The PDK used here is IHP SG13G2 with a modified .lib file: the timing, capacitance and power values were changed, while the .lef, .gds and wire RC files are unchanged. All results below are for the modified .lib, and differ from what the original PDK gives.

==> src/rtl/muldiv_pkg.sv <==
// muldiv_pkg: shared encodings and helpers
// for the iterative RV32M multiply/divide unit.
package muldiv_pkg;

  localparam int XLEN_DEFAULT = 32;

  localparam logic [2:0] F_MUL    = 3'b000;
  localparam logic [2:0] F_MULH   = 3'b001;
  localparam logic [2:0] F_MULHSU = 3'b010;
  localparam logic [2:0] F_MULHU  = 3'b011;
  localparam logic [2:0] F_DIV    = 3'b100;
  localparam logic [2:0] F_DIVU   = 3'b101;
  localparam logic [2:0] F_REM    = 3'b110;
  localparam logic [2:0] F_REMU   = 3'b111;

  typedef enum logic [1:0] {
    S_IDLE,
    S_CALC,
    S_FAST,
    S_DONE
  } state_t;

  function automatic logic [XLEN_DEFAULT-1:0] cond_neg(
    input logic [XLEN_DEFAULT-1:0] x,
    input logic                    neg
  );
    return neg ? (~x + 1'b1) : x;
  endfunction

  function automatic logic [XLEN_DEFAULT-1:0] abs_val(
    input logic [XLEN_DEFAULT-1:0] x,
    input logic                    sgn
  );
    return cond_neg(x, sgn & x[XLEN_DEFAULT-1]);
  endfunction

endpackage

==> src/rtl/muldiv_unit.sv <==
// muldiv_unit: radix-2 shift-add multiplier and
// restoring divider sharing one hi/lo register pair.
module muldiv_unit
  import muldiv_pkg::*;
#(
  parameter int XLEN = XLEN_DEFAULT
) (
  input  logic            clk,
  input  logic            rst,
  input  logic            start,
  input  logic [2:0]      funct3,
  input  logic [XLEN-1:0] rs1_data,
  input  logic [XLEN-1:0] rs2_data,
  input  logic [4:0]      rd_in,
  output logic            busy,
  output logic            done,
  output logic [XLEN-1:0] result,
  output logic [4:0]      rd_out
);

  localparam int CW = $clog2(XLEN + 1);

  state_t state, state_nx;

  logic [2:0]      op;
  logic [4:0]      rd_q;
  logic [XLEN-1:0] a, b, hi, lo;
  logic            sa, sb;
  logic [CW-1:0]   cnt;

  logic            s1, s2, accept, ovf, fast, last;
  logic [XLEN-1:0] abs1, abs2;
  logic [XLEN:0]   msum, rsh, rdiff;
  logic [2*XLEN-1:0] prod, prod_s;
  logic [XLEN-1:0] fin, fres;
  logic            div0;

  // operand signedness, accept and special-case detection
  always_comb begin
    s1 = 1'b0;
    s2 = 1'b0;
    unique case (funct3)
      F_MUL, F_MULH, F_DIV, F_REM: begin
        s1 = 1'b1;
        s2 = 1'b1;
      end
      F_MULHSU: s1 = 1'b1;
      default: ;
    endcase
    abs1   = abs_val(rs1_data, s1);
    abs2   = abs_val(rs2_data, s2);
    accept = start & ((state == S_IDLE) | (state == S_DONE));
    ovf    = ((funct3 == F_DIV) | (funct3 == F_REM))
           & (rs1_data == {1'b1, {(XLEN-1){1'b0}}})
           & (&rs2_data);
    fast   = funct3[2] & ((rs2_data == '0) | ovf);
    last   = (cnt == CW'(XLEN));
  end

  // one iteration step plus final sign fix-up
  always_comb begin
    msum   = {1'b0, hi} + (lo[0] ? {1'b0, a} : '0);
    rsh    = {hi, lo[XLEN-1]};
    rdiff  = rsh - {1'b0, b};
    prod   = {hi, lo};
    prod_s = (sa ^ sb) ? -prod : prod;
    div0   = (b == '0);
    fin    = '0;
    fres   = '0;
    unique case (1'b1)
      op == F_MUL:                fin = prod_s[XLEN-1:0];
      !op[2] && op[1:0] != 2'b00: fin = prod_s[2*XLEN-1:XLEN];
      op[2] && op[1]:             fin = cond_neg(hi, sa);
      op[2] && !op[1]:            fin = cond_neg(lo, sa ^ sb);
    endcase
    unique case (1'b1)
      div0 && !op[1]:  fres = '1;
      div0 && op[1]:   fres = cond_neg(a, sa);
      !div0 && !op[1]: fres = {1'b1, {(XLEN-1){1'b0}}};
      !div0 && op[1]:  fres = '0;
    endcase
  end

  // state register
  always_ff @(posedge clk) begin
    if (rst) state <= S_IDLE;
    else     state <= state_nx;
  end

  // next state and status outputs
  always_comb begin
    state_nx = state;
    busy     = 1'b0;
    done     = 1'b0;
    unique case (state)
      S_IDLE, S_DONE: begin
        done     = (state == S_DONE);
        state_nx = accept ? (fast ? S_FAST : S_CALC)
                          : S_IDLE;
      end
      S_CALC: begin
        busy = 1'b1;
        if (last) state_nx = S_DONE;
      end
      S_FAST: begin
        busy     = 1'b1;
        state_nx = S_DONE;
      end
      default: state_nx = S_IDLE;
    endcase
  end

  // operand capture, iteration and result register
  always_ff @(posedge clk) begin
    if (rst) begin
      op     <= '0;
      rd_q   <= '0;
      a      <= '0;
      b      <= '0;
      sa     <= 1'b0;
      sb     <= 1'b0;
      hi     <= '0;
      lo     <= '0;
      cnt    <= '0;
      result <= '0;
      rd_out <= '0;
    end else if (accept) begin
      op   <= funct3;
      rd_q <= rd_in;
      a    <= abs1;
      b    <= abs2;
      sa   <= s1 & rs1_data[XLEN-1];
      sb   <= s2 & rs2_data[XLEN-1];
      hi   <= '0;
      lo   <= funct3[2] ? abs1 : abs2;
      cnt  <= '0;
    end else if (state == S_CALC) begin
      if (!last) begin
        cnt <= cnt + CW'(1);
        if (!op[2]) begin
          hi <= msum[XLEN:1];
          lo <= {msum[0], lo[XLEN-1:1]};
        end else begin
          hi <= rdiff[XLEN] ? rsh[XLEN-1:0]
                            : rdiff[XLEN-1:0];
          lo <= {lo[XLEN-2:0], ~rdiff[XLEN]};
        end
      end else begin
        result <= fin;
        rd_out <= rd_q;
      end
    end else if (state == S_FAST) begin
      result <= fres;
      rd_out <= rd_q;
    end
  end

endmodule

==> config.mk <==
export PLATFORM = ihp-sg13g2
export DESIGN_NAME = muldiv_unit
export DESIGN_NICKNAME = d
export VERILOG_FILES = /design/src/rtl/muldiv_pkg.sv /design/src/rtl/muldiv_unit.sv
export SDC_FILE = /design/constraint.sdc
export NUM_CORES = 1
export LEC_CHECK = 0
export ABC_AREA = 1
export ABC_CLOCK_PERIOD_IN_PS = 4150
export BUFFER_PORTS_ARGS = -buffer_cell sg13g2_buf_2
export CORE_AREA = 18 18 262 265
export CTS_CLUSTER_SIZE = 4
export DETAILED_ROUTE_END_ITERATION = 12
export DIE_AREA = 0 0 280 283
export LIB_FILES = /design/modified/sg13g2_stdcell_typ_1p20V_25C.lib
export PLACE_DENSITY = 0.78
export SKIP_CTS_REPAIR_TIMING = 1
export SLEW_MARGIN = 10
export SYNTH_ARGS = -nofsm -noshare
export SYNTH_HDL_FRONTEND = slang
export SYNTH_SLANG_ARGS = --single-unit
==> constraint.sdc <==
create_clock -name clk -period 4.15 [get_ports clk]
set_clock_uncertainty 0.05 [all_clocks]
set_input_delay 0.415 -clock clk [delete_from_list [all_inputs] [get_ports clk]]
set_output_delay 0.415 -clock clk [all_outputs]
set_load 0.005 [all_outputs]
==> ihp-sg13g2_excerpts/config.mk <==
# Some lines of ihp-sg13g2/config.mk
# The design's config.mk overrides what is set with ?=.
export DONT_USE_CELLS += \
sg13g2_lgcp_1 \
sg13g2_sighold \
sg13g2_slgcp_1 \
sg13g2_dfrbp_2
export MIN_ROUTING_LAYER    ?= Metal2
export MAX_ROUTING_LAYER    ?= Metal5
==> ihp-sg13g2_excerpts/tech.lef <==
# Some lines of ihp-sg13g2/lef/sg13g2_tech.lef
LAYER Metal2
  TYPE ROUTING ;
  DIRECTION VERTICAL ;
  PITCH 0.48 ;
  WIDTH 0.20 ;
END Metal2
LAYER Metal3
  TYPE ROUTING ;
  DIRECTION HORIZONTAL ;
  PITCH 0.42 ;
  WIDTH 0.20 ;
END Metal3
LAYER Metal4
  TYPE ROUTING ;
  DIRECTION VERTICAL ;
  PITCH 0.48 ;
  WIDTH 0.20 ;
END Metal4
LAYER Metal5
  TYPE ROUTING ;
  DIRECTION HORIZONTAL ;
  PITCH 0.42 ;
  WIDTH 0.20 ;
END Metal5
# Some lines of ihp-sg13g2/lef/sg13g2_stdcell.lef
SITE CoreSite
  CLASS CORE ;
  SIZE 0.48 BY 3.78 ;
END CoreSite
==> ihp-sg13g2_excerpts/setRC.tcl <==
# Some lines of ihp-sg13g2/setRC.tcl
# kohm/um and pF/um, for estimates until the routed wires are extracted.
set_layer_rc -layer Metal2 -resistance 2.53519E-03 -capacitance 1.69121E-04
set_layer_rc -layer Metal3 -resistance 1.54329E-03 -capacitance 1.82832E-04
set_layer_rc -layer Metal4 -resistance 6.31424E-04 -capacitance 1.66454E-04
set_layer_rc -layer Metal5 -resistance 6.84051E-04 -capacitance 8.57431E-05
set_wire_rc -signal -resistance 2.07259E-03 -capacitance 1.73072E-04
set_wire_rc -clock -resistance 2.48603E-03 -capacitance 1.44812E-04
==> ihp-sg13g2_excerpts/modified/cells.lib <==
/* modified .lib: these are not the original PDK's values */
/* An excerpt, not the whole library; the values are the modified ones that the flow read. It holds,
   for a selection of cell families, the type with the most total area after synthesis of the first
   run. It also covers part of the worst setup path after layout of the first run. Delay tables are
   given for some arcs of that path, cut to the rows and columns near its slews and loads. Of an
   arc's conditions, only those that set its delay on the path are kept. Further tables are
   examples, with their first few index points only. Other cells, attributes and tables are omitted.
   */
/* /design/modified/sg13g2_stdcell_typ_1p20V_25C.lib (modified) */
library (sg13g2_stdcell_typ_1p20V_25C) {
  delay_model : table_lookup;
  capacitive_load_unit (1,pf);
  leakage_power_unit : "1pW";
  time_unit : "1ns";
  voltage_unit : "1V";
  nom_voltage : 1.2;
  power_lut_template (POWER_7x7ds1) {
    variable_1 : input_transition_time;
    variable_2 : total_output_net_capacitance;
  }
  lu_table_template (TIMING_DELAY_7x7ds1) {
    variable_1 : input_net_transition;
    variable_2 : total_output_net_capacitance;
  }
  power_lut_template (passive_POWER_7x1ds1) {
    variable_1 : input_transition_time;
  }
  cell (sg13g2_a21o_1) {
    area : 12.7008;
    cell_leakage_power : 164.628;
    pin (X) {
      direction : "output";
      function : "((A1*A2)+B1)";
      timing () {
        related_pin : "A2";
        timing_sense : positive_unate;
        timing_type : combinational;
        when : "!B1";
        cell_fall (TIMING_DELAY_7x7ds1) {
          index_1 ("0.0966, 0.174");
          index_2 ("0.001, 0.0234, 0.039");
          values ( \
            "0.189798, 0.283596, 0.335606", \
            "0.221116, 0.316896, 0.369334" \
          );
        }
      }
    }
    pin (A1) {
      direction : "input";
      capacitance : 0.00315239;
      rise_capacitance : 0.00314358;
      fall_capacitance : 0.00316122;
    }
    pin (A2) {
      direction : "input";
      capacitance : 0.00325651;
      rise_capacitance : 0.00330761;
      fall_capacitance : 0.0032054;
    }
    pin (B1) {
      direction : "input";
      capacitance : 0.00305269;
      rise_capacitance : 0.00312731;
      fall_capacitance : 0.00297808;
    }
  }
  cell (sg13g2_and2_1) {
    area : 9.072;
    cell_leakage_power : 172.013;
    pin (X) {
      direction : "output";
      function : "(A*B)";
      timing () {
        related_pin : "A";
        timing_sense : positive_unate;
        timing_type : combinational;
        cell_rise (TIMING_DELAY_7x7ds1) {
          index_1 ("0.0186, 0.0966, 0.174");
          index_2 ("0.001, 0.0234, 0.039");
          values ( \
            "0.0769051, 0.156695, 0.207391", \
            "0.114245, 0.195164, 0.245772", \
            "0.138749, 0.220626, 0.271496" \
          );
        }
      }
    }
    pin (A) {
      direction : "input";
      capacitance : 0.00241543;
      rise_capacitance : 0.00241715;
      fall_capacitance : 0.0024137;
    }
    pin (B) {
      direction : "input";
      capacitance : 0.00240931;
      rise_capacitance : 0.00246002;
      fall_capacitance : 0.0023586;
    }
  }
  cell (sg13g2_buf_1) {
    area : 7.2576;
    cell_leakage_power : 148.928;
    pin (X) {
      direction : "output";
      function : "A";
      timing () {
        related_pin : "A";
        timing_sense : positive_unate;
        timing_type : combinational;
        cell_fall (TIMING_DELAY_7x7ds1) {
          index_1 ("0.0186, 0.0966, 0.174");
          index_2 ("0.001, 0.0234");
          values ( \
            "0.0479555, 0.0981808", \
            "0.077788, 0.129344", \
            "0.0959331, 0.148752" \
          );
        }
      }
    }
    pin (A) {
      direction : "input";
      capacitance : 0.00307821;
      rise_capacitance : 0.00311811;
      fall_capacitance : 0.00303831;
    }
  }
  cell (sg13g2_dfrbpq_1) {
    area : 48.9888;
    cell_leakage_power : 755.564;
    pin (Q) {
      direction : "output";
      function : "IQ";
    }
    pin (CLK) {
      direction : "input";
      capacitance : 0.00252041;
      rise_capacitance : 0.00270211;
      fall_capacitance : 0.00230842;
      internal_power () {
        rise_power (passive_POWER_7x1ds1) {
          index_1 ("0.0186, 0.0966");
          values ( \
            "0.0101631, 0.00980766" \
          );
        }
      }
    }
    pin (D) {
      direction : "input";
      capacitance : 0.00129185;
      rise_capacitance : 0.00128267;
      fall_capacitance : 0.00130105;
    }
    pin (RESET_B) {
      direction : "input";
      capacitance : 0.00462886;
      rise_capacitance : 0.0046379;
      fall_capacitance : 0.00462133;
    }
    ff (IQ,IQN) {
      clear : "RESET_B'";
      clocked_on : "CLK";
      next_state : "D";
    }
  }
  cell (sg13g2_dfrbpq_2) {
    area : 50.8032;
    pin (Q) {
      direction : "output";
      function : "IQ";
      timing () {
        related_pin : "CLK";
        timing_sense : non_unate;
        timing_type : rising_edge;
        cell_fall (TIMING_DELAY_7x7ds1) {
          index_1 ("0.0186, 0.0966");
          index_2 ("0.001, 0.0468");
          values ( \
            "0.256866, 0.35292", \
            "0.314734, 0.410678" \
          );
        }
      }
    }
    pin (CLK) {
      direction : "input";
      capacitance : 0.00252894;
      rise_capacitance : 0.00271095;
      fall_capacitance : 0.0023166;
    }
    pin (D) {
      direction : "input";
      capacitance : 0.00129518;
      rise_capacitance : 0.00128613;
      fall_capacitance : 0.00130425;
    }
    pin (RESET_B) {
      direction : "input";
      capacitance : 0.00466896;
      rise_capacitance : 0.00467838;
      fall_capacitance : 0.0046611;
    }
    ff (IQ,IQN) {
      clear : "RESET_B'";
      clocked_on : "CLK";
      next_state : "D";
    }
  }
  cell (sg13g2_inv_1) {
    area : 5.4432;
    cell_leakage_power : 63.0032;
    pin (Y) {
      direction : "output";
      function : "!(A)";
    }
    pin (A) {
      direction : "input";
      capacitance : 0.00278143;
      rise_capacitance : 0.00283162;
      fall_capacitance : 0.00273124;
    }
  }
  cell (sg13g2_inv_2) {
    area : 7.2576;
    pin (Y) {
      direction : "output";
      function : "!(A)";
      timing () {
        related_pin : "A";
        timing_sense : negative_unate;
        timing_type : combinational;
        cell_rise (TIMING_DELAY_7x7ds1) {
          index_1 ("0.0186, 0.0966, 0.174");
          index_2 ("0.001, 0.0468, 0.078");
          values ( \
            "0.0280744, 0.132354, 0.200252", \
            "0.0528517, 0.198944, 0.269564", \
            "0.0648826, 0.251365, 0.33046" \
          );
        }
      }
    }
    pin (A) {
      direction : "input";
      capacitance : 0.00550463;
      rise_capacitance : 0.00560311;
      fall_capacitance : 0.00540615;
    }
  }
  cell (sg13g2_nand2_1) {
    area : 7.2576;
    cell_leakage_power : 76.3709;
    pin (Y) {
      direction : "output";
      function : "!(A*B)";
      internal_power () {
        related_pin : "B";
        rise_power (POWER_7x7ds1) {
          index_1 ("0.0186, 0.0966");
          index_2 ("0.001, 0.0234, 0.039");
          values ( \
            "0.00151534, 0.00162995, 0.00161078", \
            "0.00139683, 0.0015242, 0.00152824" \
          );
        }
      }
    }
    pin (A) {
      direction : "input";
      capacitance : 0.00317452;
      rise_capacitance : 0.0032204;
      fall_capacitance : 0.00312864;
    }
    pin (B) {
      direction : "input";
      capacitance : 0.00327593;
      rise_capacitance : 0.00340563;
      fall_capacitance : 0.00314622;
    }
  }
  cell (sg13g2_nand4_1) {
    area : 10.8864;
    pin (Y) {
      direction : "output";
      function : "!(A*B*C*D)";
      timing () {
        related_pin : "A";
        timing_sense : negative_unate;
        timing_type : combinational;
        cell_rise (TIMING_DELAY_7x7ds1) {
          index_1 ("0.0966, 0.174, 0.3294");
          index_2 ("0.001, 0.0234, 0.039");
          values ( \
            "0.0472728, 0.120598, 0.160686", \
            "0.0585644, 0.151636, 0.196195", \
            "0.0733025, 0.199938, 0.255653" \
          );
        }
      }
    }
    pin (A) {
      direction : "input";
      capacitance : 0.00315813;
      rise_capacitance : 0.00319272;
      fall_capacitance : 0.00312354;
    }
    pin (B) {
      direction : "input";
      capacitance : 0.00331137;
      rise_capacitance : 0.00341768;
      fall_capacitance : 0.00320506;
    }
    pin (C) {
      direction : "input";
      capacitance : 0.00333198;
      rise_capacitance : 0.00345226;
      fall_capacitance : 0.00321169;
    }
    pin (D) {
      direction : "input";
      capacitance : 0.00329927;
      rise_capacitance : 0.0034334;
      fall_capacitance : 0.00316516;
    }
  }
  cell (sg13g2_nor2_1) {
    area : 7.2576;
    cell_leakage_power : 83.7527;
    pin (Y) {
      direction : "output";
      function : "!(A+B)";
    }
    pin (A) {
      direction : "input";
      capacitance : 0.00310149;
      rise_capacitance : 0.00307242;
      fall_capacitance : 0.00313056;
    }
    pin (B) {
      direction : "input";
      capacitance : 0.00297744;
      rise_capacitance : 0.00305263;
      fall_capacitance : 0.00290225;
    }
  }
  cell (sg13g2_nor2_2) {
    area : 10.8864;
    pin (Y) {
      direction : "output";
      function : "!(A+B)";
      timing () {
        related_pin : "A";
        timing_sense : negative_unate;
        timing_type : combinational;
        cell_rise (TIMING_DELAY_7x7ds1) {
          index_1 ("0.0186, 0.0966, 0.174");
          index_2 ("0.001, 0.0234, 0.039");
          values ( \
            "0.0484554, 0.13063, 0.186419", \
            "0.0771556, 0.168385, 0.225153", \
            "0.0917462, 0.197698, 0.257777" \
          );
        }
      }
    }
    pin (A) {
      direction : "input";
      capacitance : 0.00591939;
      rise_capacitance : 0.00587275;
      fall_capacitance : 0.00596602;
    }
    pin (B) {
      direction : "input";
      capacitance : 0.00571641;
      rise_capacitance : 0.00586614;
      fall_capacitance : 0.00556666;
    }
  }
  cell (sg13g2_o21ai_1) {
    area : 9.072;
    cell_leakage_power : 193.759;
    pin (Y) {
      direction : "output";
      function : "!((A1+A2)*B1)";
      timing () {
        related_pin : "A1";
        timing_sense : negative_unate;
        timing_type : combinational;
        cell_rise (TIMING_DELAY_7x7ds1) {
          index_1 ("0.0186, 0.0966, 0.174");
          index_2 ("0.001, 0.0234");
          values ( \
            "0.0942465, 0.315314", \
            "0.134441, 0.361005", \
            "0.160576, 0.400109" \
          );
        }
      }
      internal_power () {
        related_pin : "B1";
        rise_power (POWER_7x7ds1) {
          index_1 ("0.0186, 0.0966, 0.174");
          index_2 ("0.001, 0.0234, 0.039");
          values ( \
            "0.00189875, 0.00247455, 0.002466", \
            "0.0017268, 0.00220992, 0.00225361", \
            "0.00189305, 0.00204774, 0.00220062" \
          );
        }
      }
    }
    pin (A1) {
      direction : "input";
      capacitance : 0.00300068;
      rise_capacitance : 0.00308312;
      fall_capacitance : 0.00291824;
    }
    pin (A2) {
      direction : "input";
      capacitance : 0.00297313;
      rise_capacitance : 0.00313951;
      fall_capacitance : 0.00280676;
    }
    pin (B1) {
      direction : "input";
      capacitance : 0.00285657;
      rise_capacitance : 0.00293666;
      fall_capacitance : 0.00277648;
    }
  }
  cell (sg13g2_or2_1) {
    area : 9.072;
    cell_leakage_power : 179.236;
    pin (X) {
      direction : "output";
      function : "(A+B)";
      timing () {
        related_pin : "A";
        timing_sense : positive_unate;
        timing_type : combinational;
        cell_rise (TIMING_DELAY_7x7ds1) {
          index_1 ("0.0186, 0.0966, 0.174");
          index_2 ("0.001, 0.0234");
          values ( \
            "0.0636944, 0.138245", \
            "0.105689, 0.180832", \
            "0.132772, 0.208896" \
          );
        }
      }
    }
    pin (A) {
      direction : "input";
      capacitance : 0.00291312;
      rise_capacitance : 0.00290197;
      fall_capacitance : 0.00292426;
    }
    pin (B) {
      direction : "input";
      capacitance : 0.0027106;
      rise_capacitance : 0.00277177;
      fall_capacitance : 0.00264942;
    }
  }
  cell (sg13g2_tiehi) {
    area : 7.2576;
    cell_leakage_power : 58.0661;
    pin (L_HI) {
      direction : "output";
      function : "1";
    }
  }
  cell (sg13g2_xnor2_1) {
    area : 14.5152;
    cell_leakage_power : 183.081;
    pin (Y) {
      direction : "output";
      function : "!(A^B)";
      timing () {
        related_pin : "A";
        timing_sense : non_unate;
        timing_type : combinational;
        cell_rise (TIMING_DELAY_7x7ds1) {
          index_1 ("0.0186, 0.0966");
          index_2 ("0.001, 0.0234");
          values ( \
            "0.0527642, 0.180823", \
            "0.0794797, 0.212026" \
          );
        }
      }
    }
    pin (A) {
      direction : "input";
      capacitance : 0.00640884;
      rise_capacitance : 0.00644668;
      fall_capacitance : 0.006371;
    }
    pin (B) {
      direction : "input";
      capacitance : 0.00580067;
      rise_capacitance : 0.00582496;
      fall_capacitance : 0.00577639;
    }
  }
}
The following results are with the modified .lib, not the original.
==> The excerpt's cells in the synthesized netlist of the first run <==
{ "synth_cell_usage": {"columns": ["lib_cell", "count", "total_area_um2"], "rows": [
  ["dfrbpq_1", 183, 8965.0],
  ["nand2_1", 649, 4710.2],
  ["o21ai_1", 356, 3229.6],
  ["inv_1", 441, 2400.5],
  ["a21o_1", 101, 1282.8],
  ["xnor2_1", 86, 1248.3],
  ["nor2_1", 139, 1008.8],
  ["buf_1", 132, 958.0],
  ["nand4_1", 48, 522.5],
  ["nor2_2", 23, 250.4],
  ["inv_2", 17, 123.4],
  ["and2_1", 7, 63.5],
  ["or2_1", 5, 45.4],
  ["tiehi", 1, 7.3],
  ["types not in the excerpt (18)", 718, 7428.1],
  ["all cells", 2906, 32243.7]
]} }

==> Cell delays on the worst setup path of the routed design of the first run <==
Loads are pin plus wire capacitance. Wire resistance can move a delay away from a plain table lookup.
{ "layout_path_start": {"path_kind": "flip-flop to flip-flop", "launch_clock_arrival_ns": 0.3892} }
{ "layout_arcs": {"columns": ["lib_cell", "pins", "edges", "wire_delay_in_ns", "input_transition_ns", "fanout", "load_cap_pF", "cell_delay_ns", "out_arrival_ns"], "rows": [
  ["dfrbpq_2", "CLK->Q", "rise->fall", 0.0000, 0.0263, 2, 0.0134, 0.2884, 0.6776],
  ["nor2_2", "A->Y", "fall->rise", 0.0002, 0.0518, 2, 0.0089, 0.0911, 0.7689],
  ["nand3_1", "B->Y", "rise->fall", 0.0001, 0.0697, 3, 0.0144, 0.1392, 0.9082],
  ["nor2_2", "A->Y", "fall->rise", 0.0000, 0.1260, 3, 0.0138, 0.1380, 1.0462],
  ["nand2_2", "A->Y", "rise->fall", 0.0001, 0.1055, 3, 0.0145, 0.0780, 1.1242],
  ["nor2_2", "B->Y", "fall->rise", 0.0001, 0.0612, 2, 0.0166, 0.1166, 1.2410],
  ["nand2_2", "A->Y", "rise->fall", 0.0002, 0.1153, 2, 0.0123, 0.0745, 1.3157],
  ["nor2_2", "B->Y", "fall->rise", 0.0002, 0.0612, 3, 0.0148, 0.1090, 1.4249],
  ["nand2_2", "A->Y", "rise->fall", 0.0001, 0.1069, 3, 0.0169, 0.0841, 1.5091],
  ["nor2_2", "B->Y", "fall->rise", 0.0002, 0.0658, 2, 0.0074, 0.0802, 1.5895],
  ["nand3_1", "A->Y", "rise->fall", 0.0000, 0.0760, 2, 0.0135, 0.1290, 1.7186],
  ["nor3_2", "C->Y", "fall->rise", 0.0002, 0.1221, 4, 0.0212, 0.2097, 1.9285],
  ["[... 22 more ...]", null, null, null, null, null, null, null, null],
  ["buf_1", "A->X", "fall->fall", 0.0001, 0.0248, 1, 0.0040, 0.0570, 3.5311],
  ["buf_1", "A->X", "fall->fall", 0.0000, 0.0205, 1, 0.0071, 0.0622, 3.5934],
  ["buf_1", "A->X", "fall->fall", 0.0001, 0.0282, 1, 0.0050, 0.0607, 3.6542],
  ["buf_1", "A->X", "fall->fall", 0.0000, 0.0232, 1, 0.0058, 0.0606, 3.7148],
  ["buf_1", "A->X", "fall->fall", 0.0001, 0.0251, 1, 0.0064, 0.0626, 3.7775],
  ["buf_1", "A->X", "fall->fall", 0.0001, 0.0267, 2, 0.0125, 0.0769, 3.8545],
  ["nand3_1", "A->Y", "fall->rise", 0.0000, 0.0431, 1, 0.0050, 0.0411, 3.8957],
  ["nand3_1", "B->Y", "rise->fall", 0.0000, 0.0608, 1, 0.0192, 0.1624, 4.0582],
  ["nand4_1", "A->Y", "fall->rise", 0.0005, 0.1641, 1, 0.0039, 0.0689, 4.1275],
  ["nand3_1", "A->Y", "rise->fall", 0.0000, 0.0535, 1, 0.0135, 0.1206, 4.2482],
  ["a21o_1", "A2->X", "fall->fall", 0.0003, 0.1234, 1, 0.0067, 0.2248, 4.4733],
  ["inv_2", "A->Y", "fall->rise", 0.0001, 0.0549, 1, 0.0045, 0.0491, 4.5224]
]} }
{ "layout_path_end": {"arrival_ns": 4.5224, "required_time_ns": 4.3059, "setup_slack_ns": -0.2165} }

The following results are with the modified .lib, not the original.
==> flow_metrics.py, run 1 <==
metrics = {
    "yosys": {
        "synthCells": 2906,
        "ys_top_cells_by_area": "dfrbpq_1 28%, nand2_1 15%, o21ai_1 10%, nand3_1 9.9%, inv_1 7.4%",
        "ys_ff_latch": 183,
        "synth-simple-area-share_pct": 37.20,
        "synthXorXnorAreaFrac_pct": 4.682,
        "syn_area_um2": 32240,
        "yosysTopAreaCell": "dfrbpq_1",
        "synth_cell_types": 32,
        "synthFlopType": "dfrbpq_1",
        "synth_mux_area_share_pct": 0,
        "synth-seq-area-share_pct": 27.80,
        "synth_warnings": 1,
        "synth_compound_area_share_pct": 15.62,
        "avgSynthCellArea_um2": 11.10,
        "synth_common_cells": "649 x nand2_1, 441 x inv_1, 356 x o21ai_1",
        "yosys.area.top_type_share_pct": 27.80,
        "yosys.cell_count.top_type": "nand2_1",
        "synth_comb_area_leader": "simple AND/OR/NAND/NOR gates",
    },
    "global_routing": {
        "grt_pass1_wl_um": 124300,
        "grt_max_degree": 17,
        "antenna_found_initial": 0,
        "grt_overflow": 0,
        "gr-usage-all-layers_pct": 13.32,
        "grt_pass1_vias": 18630,
    },
    "placement": {
        "gp_congestion": 0.5975,
        "placedCellCount": 3241,
        "portBuffers": 113,
        "hpwl_um": 67540,
    },
    "sta": {
        "slew_headroom_pct": 75.21,
        "tightest_slew_ps": 621.6,
        "setup_violations": 23,
        "fanout_violations": 1,
        "slew_violations": 0,
        "grt_setup_unrepaired": "yes",
        "fin_crit_ps": 4367,
        "fin_crit_sh_pct": 105.2,
        "layout_setup_ws_ps": -216.5,
        "hold_viol": 0,
        "max_clock_freq_mhz": 229.0,
    },
    "detailed_routing": {
        "wl_um": 83220,
        "firstDrtPassIters": 5,
        "drc": 0,
        "metal4WireLength_um": 7790,
        "metal3WireLength_um": 38250,
        "wl_per_cell_um": 24.62,
        "avgViaCountPerCell": 6.014,
        "first_iter_violations": 1647,
        "ant_nets": 0,
        "via_count": 20330,
        "wirelength_metal2_um": 36970,
        "dr.max_layer_used": "Metal5",
    },
    "floorplan": {
        "tap-cell-count": 0,
        "core-area_um2": 59790,
        "die_area_um2": 79240,
        "io_pins": 114,
        "initial_utilization_pct": 53.93,
        "num_rows": 65,
        "die_h_um": 283,
        "die_x_um": 280,
    },
    "worst_setup_path": {
        "crit_top_cell": "buf_1",
        "slowest_stage": "dfrbpq_2",
        "critPathKind": "register to register",
        "cpPeakStageDelay_ps": 290,
        "crit_fanout": 4,
        "cp-start-kind": "register",
        "path_buf_inv": 28,
        "worstPathArrival_ps": 4520,
        "crit_family": "simple AND/OR/NAND/NOR gates",
        "crit_path_end_kind": "register",
        "worstPathRequired_ps": 4310,
    },
    "finish": {
        "final_cells": 3380,
        "drive_gt1_share_pct": 8.876,
        "fillers": 3366,
        "num_antenna_cells": 0,
        "nNetsFinal": 3448,
        "area_growth_pct": 13.69,
    },
    "clock_tree": {
        "clockBufferDepth": 3,
        "clock_latency_ps": 400,
        "cts_tree": "built",
        "clk_pin_slew_worst_paths_ps": 30,
        "cts-root-buf": "buf_8",
        "cts_sinks": 183,
        "numCtsBuffers": 49,
        "htreeDepth": 5,
    },
    "pwr": {
        "powerDensity_nw_per_um2": 166.5,
        "power_mw": 6.103,
        "p_leak_nw": 1703,
        "ir_worst_vdd_v": 0.006615,
    },
    "status": {
        "status": "finished, violations left",
        "violations": "max-fanout violations, negative setup slack",
    },
    "hold_path": {
        "hold_class": "primary input to register",
    },
    "run": {
        "cap_violations": 0,
    },
}
final cells by class:
cell class,instances,area [µm²],area share [%]
sequential,183,8978,24.49
tie,183,1328,3.623
inverter,475,2745,7.489
multi-input combinational,2062,18640,50.86
clock buffer,49,1504,4.103
clock inverter,9,48.99,0.1336
timing repair buffer,419,3409,9.300
routing by layer:
metal | track usage [%] | vias up
Metal2 | 30.62 | 8975
Metal1 | - | 10180
Metal5 | 0 | -
Metal4 | 0.8682 | 26
Metal3 | 22.52 | 1150
per-stage QoR:
step / util (%) / cell area [µm²] / hold slack (ps) / worst slack [ps] / TNS, ps
after global placement: 57.29 / 34250 / 392.6 / 127.0 / 0
after detailed placement: 57.29 / 34250 / 402.0 / 11.43 / 0
after CTS: 59.88 / 35810 / 138.2 / -28.96 / -36.13
final: 61.31 / 36660 / 167.4 / -216.5 / -2388
after floorplan: - / 33560 / 375.2 / 330.0 / 0
after global routing: 61.31 / 36660 / 113.1 / -521.0 / -11440
state kept, by name (all words and copies together) (netlist names):
signal / cells
rd_q: 5
hi: 32
state: 2
lo: 32
op: 3
result: 32
a: 32
sb: 1
cnt: 6
sa: 1
rd_out: 5
b: 32
path summary, 6_finish.rpt:
check / from / endpoint / slack [ps] / depth (start not counted)
max: lo[1] / result[20] / -220 / 45
min: rd_in[3] / rd_q[3] / 170 / 3
max reg2reg: lo[1] / result[20] / -220 / 45
min reg2reg: cnt[1] / cnt[1] / 420 / 2
kinds of logic (layout without fill, tap and decap cells):
| logic type | after synthesis | in the layout |
|---|---|---|
| compound gates | 514 | 514 |
| flops | 183 | 183 |
| other cells | 1 | 183 |
| buf+inv | 660 | 952 |
| simple gates | 1444 | 1444 |
| xor+xnor | 104 | 104 |
power breakdown:
group	internal, mW	switching (mW)	total (mW)
Clock	0.858	0.675	1.53
Combinational	0.590	1.40	1.99
Sequential	2.44	0.142	2.58
worst reg2reg max path, delay by kind of cell (launching register included):
kind	cells	stage delay, ps
compound gates	1	230
buf+inv	28	1800
flops	1	290
simple gates	16	1810
cells in the final DEF, fill, tap and decap left out:
cell and instances:
a21o_1 101, inv_8 1, or3_1 1, a22oi_1 1
a21oi_1 51, nand2b_2 1, nand2_1 645, o21ai_1 356
xnor2_1 86, buf_8 40, nor2_1 126, dfrbpq_2 7
nor3_1 50, nor2b_1 8, nand2b_1 98, buf_2 128
nor4_1 16, buf_1 281, a21oi_2 4, inv_1 440
inv_2 24, and2_1 7, or2_1 5, nand3b_1 30
inv_4 19, tiehi 183, nor3_2 7, buf_4 3
buf_16 16, nand4_1 48, a221oi_1 1, xor2_1 18
dfrbpq_1 176, nor2_2 36, nand2_2 14, nand3_1 352
(Power assumes the default switching activity.)
==> run 2: changes to the inputs <==
--- a/config.mk
+++ b/config.mk
@@ -8,10 +8,10 @@
 export ABC_AREA = 1
 export ABC_CLOCK_PERIOD_IN_PS = 4150
 export BUFFER_PORTS_ARGS = -buffer_cell sg13g2_buf_2
-export CORE_AREA = 18 18 262 265
+export CORE_AREA = 20 20 264 267
 export CTS_CLUSTER_SIZE = 4
 export DETAILED_ROUTE_END_ITERATION = 12
-export DIE_AREA = 0 0 280 283
+export DIE_AREA = 0 0 284 287
 export LIB_FILES = /design/modified/sg13g2_stdcell_typ_1p20V_25C.lib
 export PLACE_DENSITY = 0.78
 export SKIP_CTS_REPAIR_TIMING = 1
The following results are with the modified .lib, not the original.
==> run 2 against run 1 <==
The flow still finishes with violations (max-fanout violations, negative setup slack). Final area fell by 1.1%. Total power about the same. Register-to-register slack better by 70 ps. Combinational power about the same. Setup slack improved by 75 ps. First-iteration DRC count shrank 5.8%. Critical path type unchanged. Largest cell class unchanged. Largest power group unchanged.
==> flow_metrics.py, run 2 (synthesis results as in run 1) <==
metrics = {
    "detailed_routing": {
        "ant_nets": 0,
        "wl_um": 83150,
        "first_iter_violations": 1552,
        "firstDrtPassIters": 5,
        "wl_per_cell_um": 24.90,
        "avgViaCountPerCell": 6.011,
        "drc": 0,
        "via_count": 20070,
    },
    "placement": {
        "gp_congestion": 0.5740,
        "portBuffers": 113,
        "dp_slack_ps": -60.68,
        "hpwl_um": 68330,
        "placedCellCount": 3239,
    },
    "floorplan": {
        "die_h_um": 287,
        "num_rows": 64,
        "io_pins": 114,
        "die_x_um": 284,
        "die_area_um2": 81510,
        "tap-cell-count": 0,
        "initial_utilization_pct": 54.66,
        "core-area_um2": 58990,
    },
    "status": {
        "violations": "max-fanout violations, negative setup slack",
        "status": "finished, violations left",
    },
    "worst_setup_path": {
        "worstPathArrival_ps": 4460,
        "crit_path_end_kind": "register",
        "worstPathRequired_ps": 4320,
        "slowest_stage": "dfrbpq_2",
        "crit_fanout": 5,
        "crit_top_cell": "nor2_2",
        "cp-start-kind": "register",
        "critPathKind": "register to register",
        "cpPeakStageDelay_ps": 290,
    },
    "clock_tree": {
        "cts_tree": "built",
        "cts-root-buf": "buf_8",
        "numCtsBuffers": 49,
        "clk_pin_slew_worst_paths_ps": 30,
        "htreeDepth": 5,
        "clock_latency_ps": 400,
        "cts_sinks": 183,
        "clockBufferDepth": 3,
    },
    "sta": {
        "setup_violations": 22,
        "fin_crit_ps": 4292,
        "fin_crit_sh_pct": 103.4,
        "slew_headroom_pct": 74.44,
        "fanout_violations": 1,
        "layout_setup_ws_ps": -141.9,
        "slew_violations": 0,
        "max_clock_freq_mhz": 233.0,
        "tightest_slew_ps": 640.9,
        "hold_viol": 0,
        "grt_setup_unrepaired": "yes",
    },
    "global_routing": {
        "grt_pass1_wl_um": 125900,
        "grt_max_degree": 17,
        "antenna_found_initial": 0,
        "grt_pass1_vias": 18640,
        "grt_overflow": 0,
        "gr-usage-all-layers_pct": 13.16,
    },
    "finish": {
        "final_common_cell": "nand2_1",
        "nNetsFinal": 3407,
        "area_growth_pct": 12.45,
        "final_cells": 3339,
        "final_util_pct": 61.46,
        "num_antenna_cells": 0,
        "final_cell_mix": "640 x nand2_1, 437 x inv_1, 356 x o21ai_1, 352 x nand3_1, 246 x buf_1",
        "drive_gt1_share_pct": 8.685,
    },
    "hold_path": {
        "hold_class": "primary input to register",
    },
    "pwr": {
        "ir_worst_vdd_v": 0.005099,
        "power_mw": 6.098,
        "powerDensity_nw_per_um2": 168.2,
        "p_leak_nw": 1657,
    },
    "run": {
        "cap_violations": 0,
    },
}
==> run 2: cell types whose count changed in the layout (fill, tap and decap cells not counted), sizes merged <==
cell	change
buf	-41
==> run 2: critical path, delay by kind of cell (launching register included) <==
| kind | cells | cell delay (ps) |
|---|---|---|
| AOI/OAI and AO/OA | 2 | 410 |
| buffers and inverters | 5 | 360 |
| DFF | 1 | 290 |
| and+or+nand+nor | 26 | 3010 |
==> run 2: through the flow <==
| stage | area, µm² | setup TNS [ps] | hold WS, ps |
|---|---|---|---|
| final | 36260 | -1711 | 186.9 |
| after global routing | 36260 | -11790 | 134.7 |
| after CTS | 35760 | -1109 | 150.7 |
| after detailed placement | 34210 | -291.4 | 404.5 |
| after global placement | 34210 | 0 | 395.2 |
| after floorplan | 33560 | 0 | 375.2 |
==> run 2: worst paths after layout <==
| path | cells after the start | to | from | slack (ps) |
|---|---|---|---|---|
| worst max-delay path | 33 | result[17] | lo[1] | -140 |
| worst min-delay path | 3 | rd_q[1] | rd_in[1] | 190 |
| worst max register to register | 33 | result[17] | lo[1] | -140 |
| worst min register to register | 2 | cnt[4] | cnt[4] | 410 |
==> run 2: where the power goes <==
part	switching (mW)	internal, mW
Combinational	1.41	0.589
Clock	0.664	0.858
Sequential	0.141	2.44
==> run 2: cell type report <==
cell class,count,area [µm²]
tie cells,183,1328
inverters,475,2740
flip-flops and latches,183,8974
repair buffers,378,3050
fillers,3387,22730
clock buffers,49,1504
clock inverters,9,48.99
multi-input cells,2062,18610
==> run 2: layer usage <==
metal | share of wire (%) | up-vias | routed length (µm) | global-route usage (%)
Metal1 | - | 10080 | - | -
Metal2 | 45 | 8867 | 37220 | 31.04
Metal3 | 46 | 1095 | 38260 | 21.73
Metal4 | 9.0 | 29 | 7514 | 0.9522
Metal5 | 0.19 | - | 154 | 0
==> run 3: changes to the inputs <==
--- a/config.mk
+++ b/config.mk
@@ -5,13 +5,13 @@
 export SDC_FILE = /design/constraint.sdc
 export NUM_CORES = 1
 export LEC_CHECK = 0
-export ABC_AREA = 1
 export ABC_CLOCK_PERIOD_IN_PS = 4150
 export BUFFER_PORTS_ARGS = -buffer_cell sg13g2_buf_2
-export CORE_AREA = 20 20 264 267
+export CORE_AREA = 20 20 269 272
+export CTS_BUF_LIST = sg13g2_buf_16
 export CTS_CLUSTER_SIZE = 4
 export DETAILED_ROUTE_END_ITERATION = 12
-export DIE_AREA = 0 0 284 287
+export DIE_AREA = 0 0 289 292
 export LIB_FILES = /design/modified/sg13g2_stdcell_typ_1p20V_25C.lib
 export PLACE_DENSITY = 0.78
 export SKIP_CTS_REPAIR_TIMING = 1
The following results are with the modified .lib, not the original.
==> run 3 against run 2 <==
The flow finishes with violations (max-fanout violations). Non-clock buffer count increased by 29. Count of clock-buffer cells in the layout unchanged. Final area increased by 3.6%. Global-route usage increased by 1.4 points. Combinational power decreased by 29%. Core utilization about the same. Fmax increased by 13%. Final cell count decreased by 7.0%. Total power decreased by 1.8%.
==> flow_metrics.py, run 3 <==
metrics = {
    "status": {
        "status": "finished, violations left",
        "violations": "max-fanout violations",
    },
    "clock_tree": {
        "htreeDepth": 5,
        "cts_tree": "built",
        "clk_pin_slew_worst_paths_ps": 20,
        "clock_latency_ps": 300,
        "cts_sinks": 183,
        "numCtsBuffers": 49,
        "clockBufferDepth": 3,
        "cts-root-buf": "buf_16",
    },
    "worst_setup_path": {
        "critPathKind": "register to register",
        "timing.rr.end": "result[11]",
        "worstPathArrival_ps": 3870,
        "cp-start-kind": "register",
        "r2r_slack_ps": 340,
        "crit_fanout": 8,
        "crit_path_end_kind": "register",
        "r2r_start": "lo[2]",
        "worstPathRequired_ps": 4210,
        "rr_worst_depth": 13,
    },
    "placement": {
        "portBuffers": 113,
        "placedCellCount": 3048,
        "gp_congestion": 0.6096,
        "hpwl_um": 79130,
    },
    "sta": {
        "fin_crit_sh_pct": 91.78,
        "max_clock_freq_mhz": 262.5,
        "hold_viol": 0,
        "tightest_slew_ps": 648.8,
        "slew_headroom_pct": 74.12,
        "fin_crit_ps": 3809,
        "fin_setup_tns_ps": 0,
        "fanout_violations": 1,
        "setup_violations": 0,
        "grt_setup_unrepaired": "no",
        "slew_violations": 0,
    },
    "floorplan": {
        "num_rows": 65,
        "io_pins": 114,
        "core-area_um2": 61090,
        "die_h_um": 292,
        "die_x_um": 289,
        "initial_utilization_pct": 55.14,
        "die_area_um2": 84390,
        "tap-cell-count": 0,
    },
    "detailed_routing": {
        "wl_um": 96150,
        "via_count": 21480,
        "firstDrtPassIters": 6,
        "first_iter_violations": 2384,
        "metal4WireLength_um": 12840,
        "wirelength_metal2_um": 42920,
        "ant_nets": 0,
        "metal3WireLength_um": 39810,
        "drc": 0,
        "wl_per_cell_um": 30.96,
        "dr.max_layer_used": "Metal5",
        "avgViaCountPerCell": 6.916,
    },
    "pwr": {
        "ir_worst_vdd_v": 0.005897,
        "p_leak_nw": 1758,
        "powerDensity_nw_per_um2": 159.5,
    },
    "hold_path": {
        "hold_end": "rd_q[3]",
        "hold_class": "primary input to register",
        "holdPathStages": 3,
        "hp-start": "rd_in[3]",
    },
    "yosys": {
        "yosys.cell_count.top_type": "nor2_1",
        "ys_ff_latch": 183,
        "syn_area_um2": 33680,
        "avgSynthCellArea_um2": 12.11,
        "synth-seq-area-share_pct": 26.62,
        "yosys.area.top_type_share_pct": 26.62,
        "yosysTopAreaCell": "dfrbpq_1",
        "synthCells": 2782,
        "ys_top_cells_by_area": "dfrbpq_1 27%, a21oi_1 8.2%, nor2_1 7.9%, xnor2_1 7.8%, o21ai_1 7.5%",
        "synthFlopType": "dfrbpq_1",
        "synth_cell_types": 44,
        "synth_warnings": 1,
        "synth_common_cells": "368 x nor2_1, 306 x a21oi_1, 283 x nand2_1",
    },
    "run": {
        "cap_violations": 0,
    },
    "finish": {
        "fillers": 3370,
        "nNetsFinal": 3174,
        "drive_gt1_share_pct": 6.536,
        "final_common_cell": "nor2_1",
        "final_cells": 3106,
        "area_growth_pct": 11.51,
        "final_util_pct": 61.48,
        "final_cell_mix": "368 x nor2_1, 306 x a21oi_1, 287 x buf_1, 283 x nand2_1, 278 x o21ai_1",
        "num_antenna_cells": 0,
    },
    "global_routing": {
        "grt_max_degree": 17,
        "antenna_found_initial": 0,
        "gr-usage-all-layers_pct": 14.60,
        "grt_pass1_vias": 19660,
        "grt_overflow": 0,
        "grt_pass1_wl_um": 142900,
    },
}
==> run 3: changes by cell type in the layout (fill, tap and decap cells not counted), moves of 63 or more <==
cell and delta:
a221oi_1 +65, xor2_1 +63, nand2_1 -357, nor2_1 +237
xnor2_1 +95, nand3_1 -290, inv_1 -346, o21ai_1 -78
a21oi_1 +253
==> run 3: metal layers <==
layer	track usage (%)	vias to the layer above
Metal5	0	-
Metal4	2.277	68
Metal3	21.37	1657
Metal2	36.73	9764
Metal1	-	9993
==> run 3: power by group <==
part	internal (mW)	total [mW]	switching, mW
logic	0.412	1.42	1.00
registers	2.36	2.49	0.132
clock network	1.27	2.08	0.807
==> run 3: final cells by class <==
type,instances,area [µm²],area share (%)
inverter,87,489.9,1.304
tie,183,1328,3.536
timing repair buffer,407,3186,8.483
sequential,183,8965,23.87
clock inverter,9,48.99,0.1304
clock buffer,49,2223,5.918
multi-input combinational,2188,21320,56.76
==> run 3: worst max-delay path, cell delays in order, from the launching register on <==
cell      delay (ps)
dfrbpq_1         380
nor4_1           460
and4_1           380
nand4_1          260
nand3b_1         340
nor3_2           240
nand2_1          260
buf_1            200
nor2_1           160
nor3_1            90
a21o_1           180
a221oi_1         300
nor3_1           150
a21o_1           180
==> run 3: worst max-delay path by stage <==
stage	to	slack, ps	from
global placement	result[11]	530	lo[2]
detailed placement	result[2]	460	lo[0]
CTS	result[2]	440	lo[2]
global route	hi[29]	70	lo[0]
floorplan	hi[30]	1040	a[0]
finish	result[11]	340	lo[2]
==> run 3: logic make-up (layout without fill, tap and decap cells) <==
logic type | after synthesis | in the layout | share of synthesized area [%]
AOI/OAI and AO/OA | 751 | 751 | 22.17
xor gates and xnor gates | 262 | 262 | 11.29
buffers and inverters | 410 | 552 | 10.07
DFF | 183 | 183 | 26.62
muxes | 9 | 9 | 0.4848
other | 1 | 183 | 0.02155
and+or+nand+nor | 1166 | 1166 | 29.34
==> run 3: stage by stage <==
step                area (µm²)  power [mW]  setup slack [ps]  hold slack [ps]
CTS                      37560       5.933             439.0            233.0
finish                   37560       5.989             341.0            285.0
global route             37560       6.194             71.97            247.6
detailed placement       35290       3.857             458.4            377.1
global placement         35290       3.814             534.2            369.9
floorplan                35000       3.442              1040            361.5
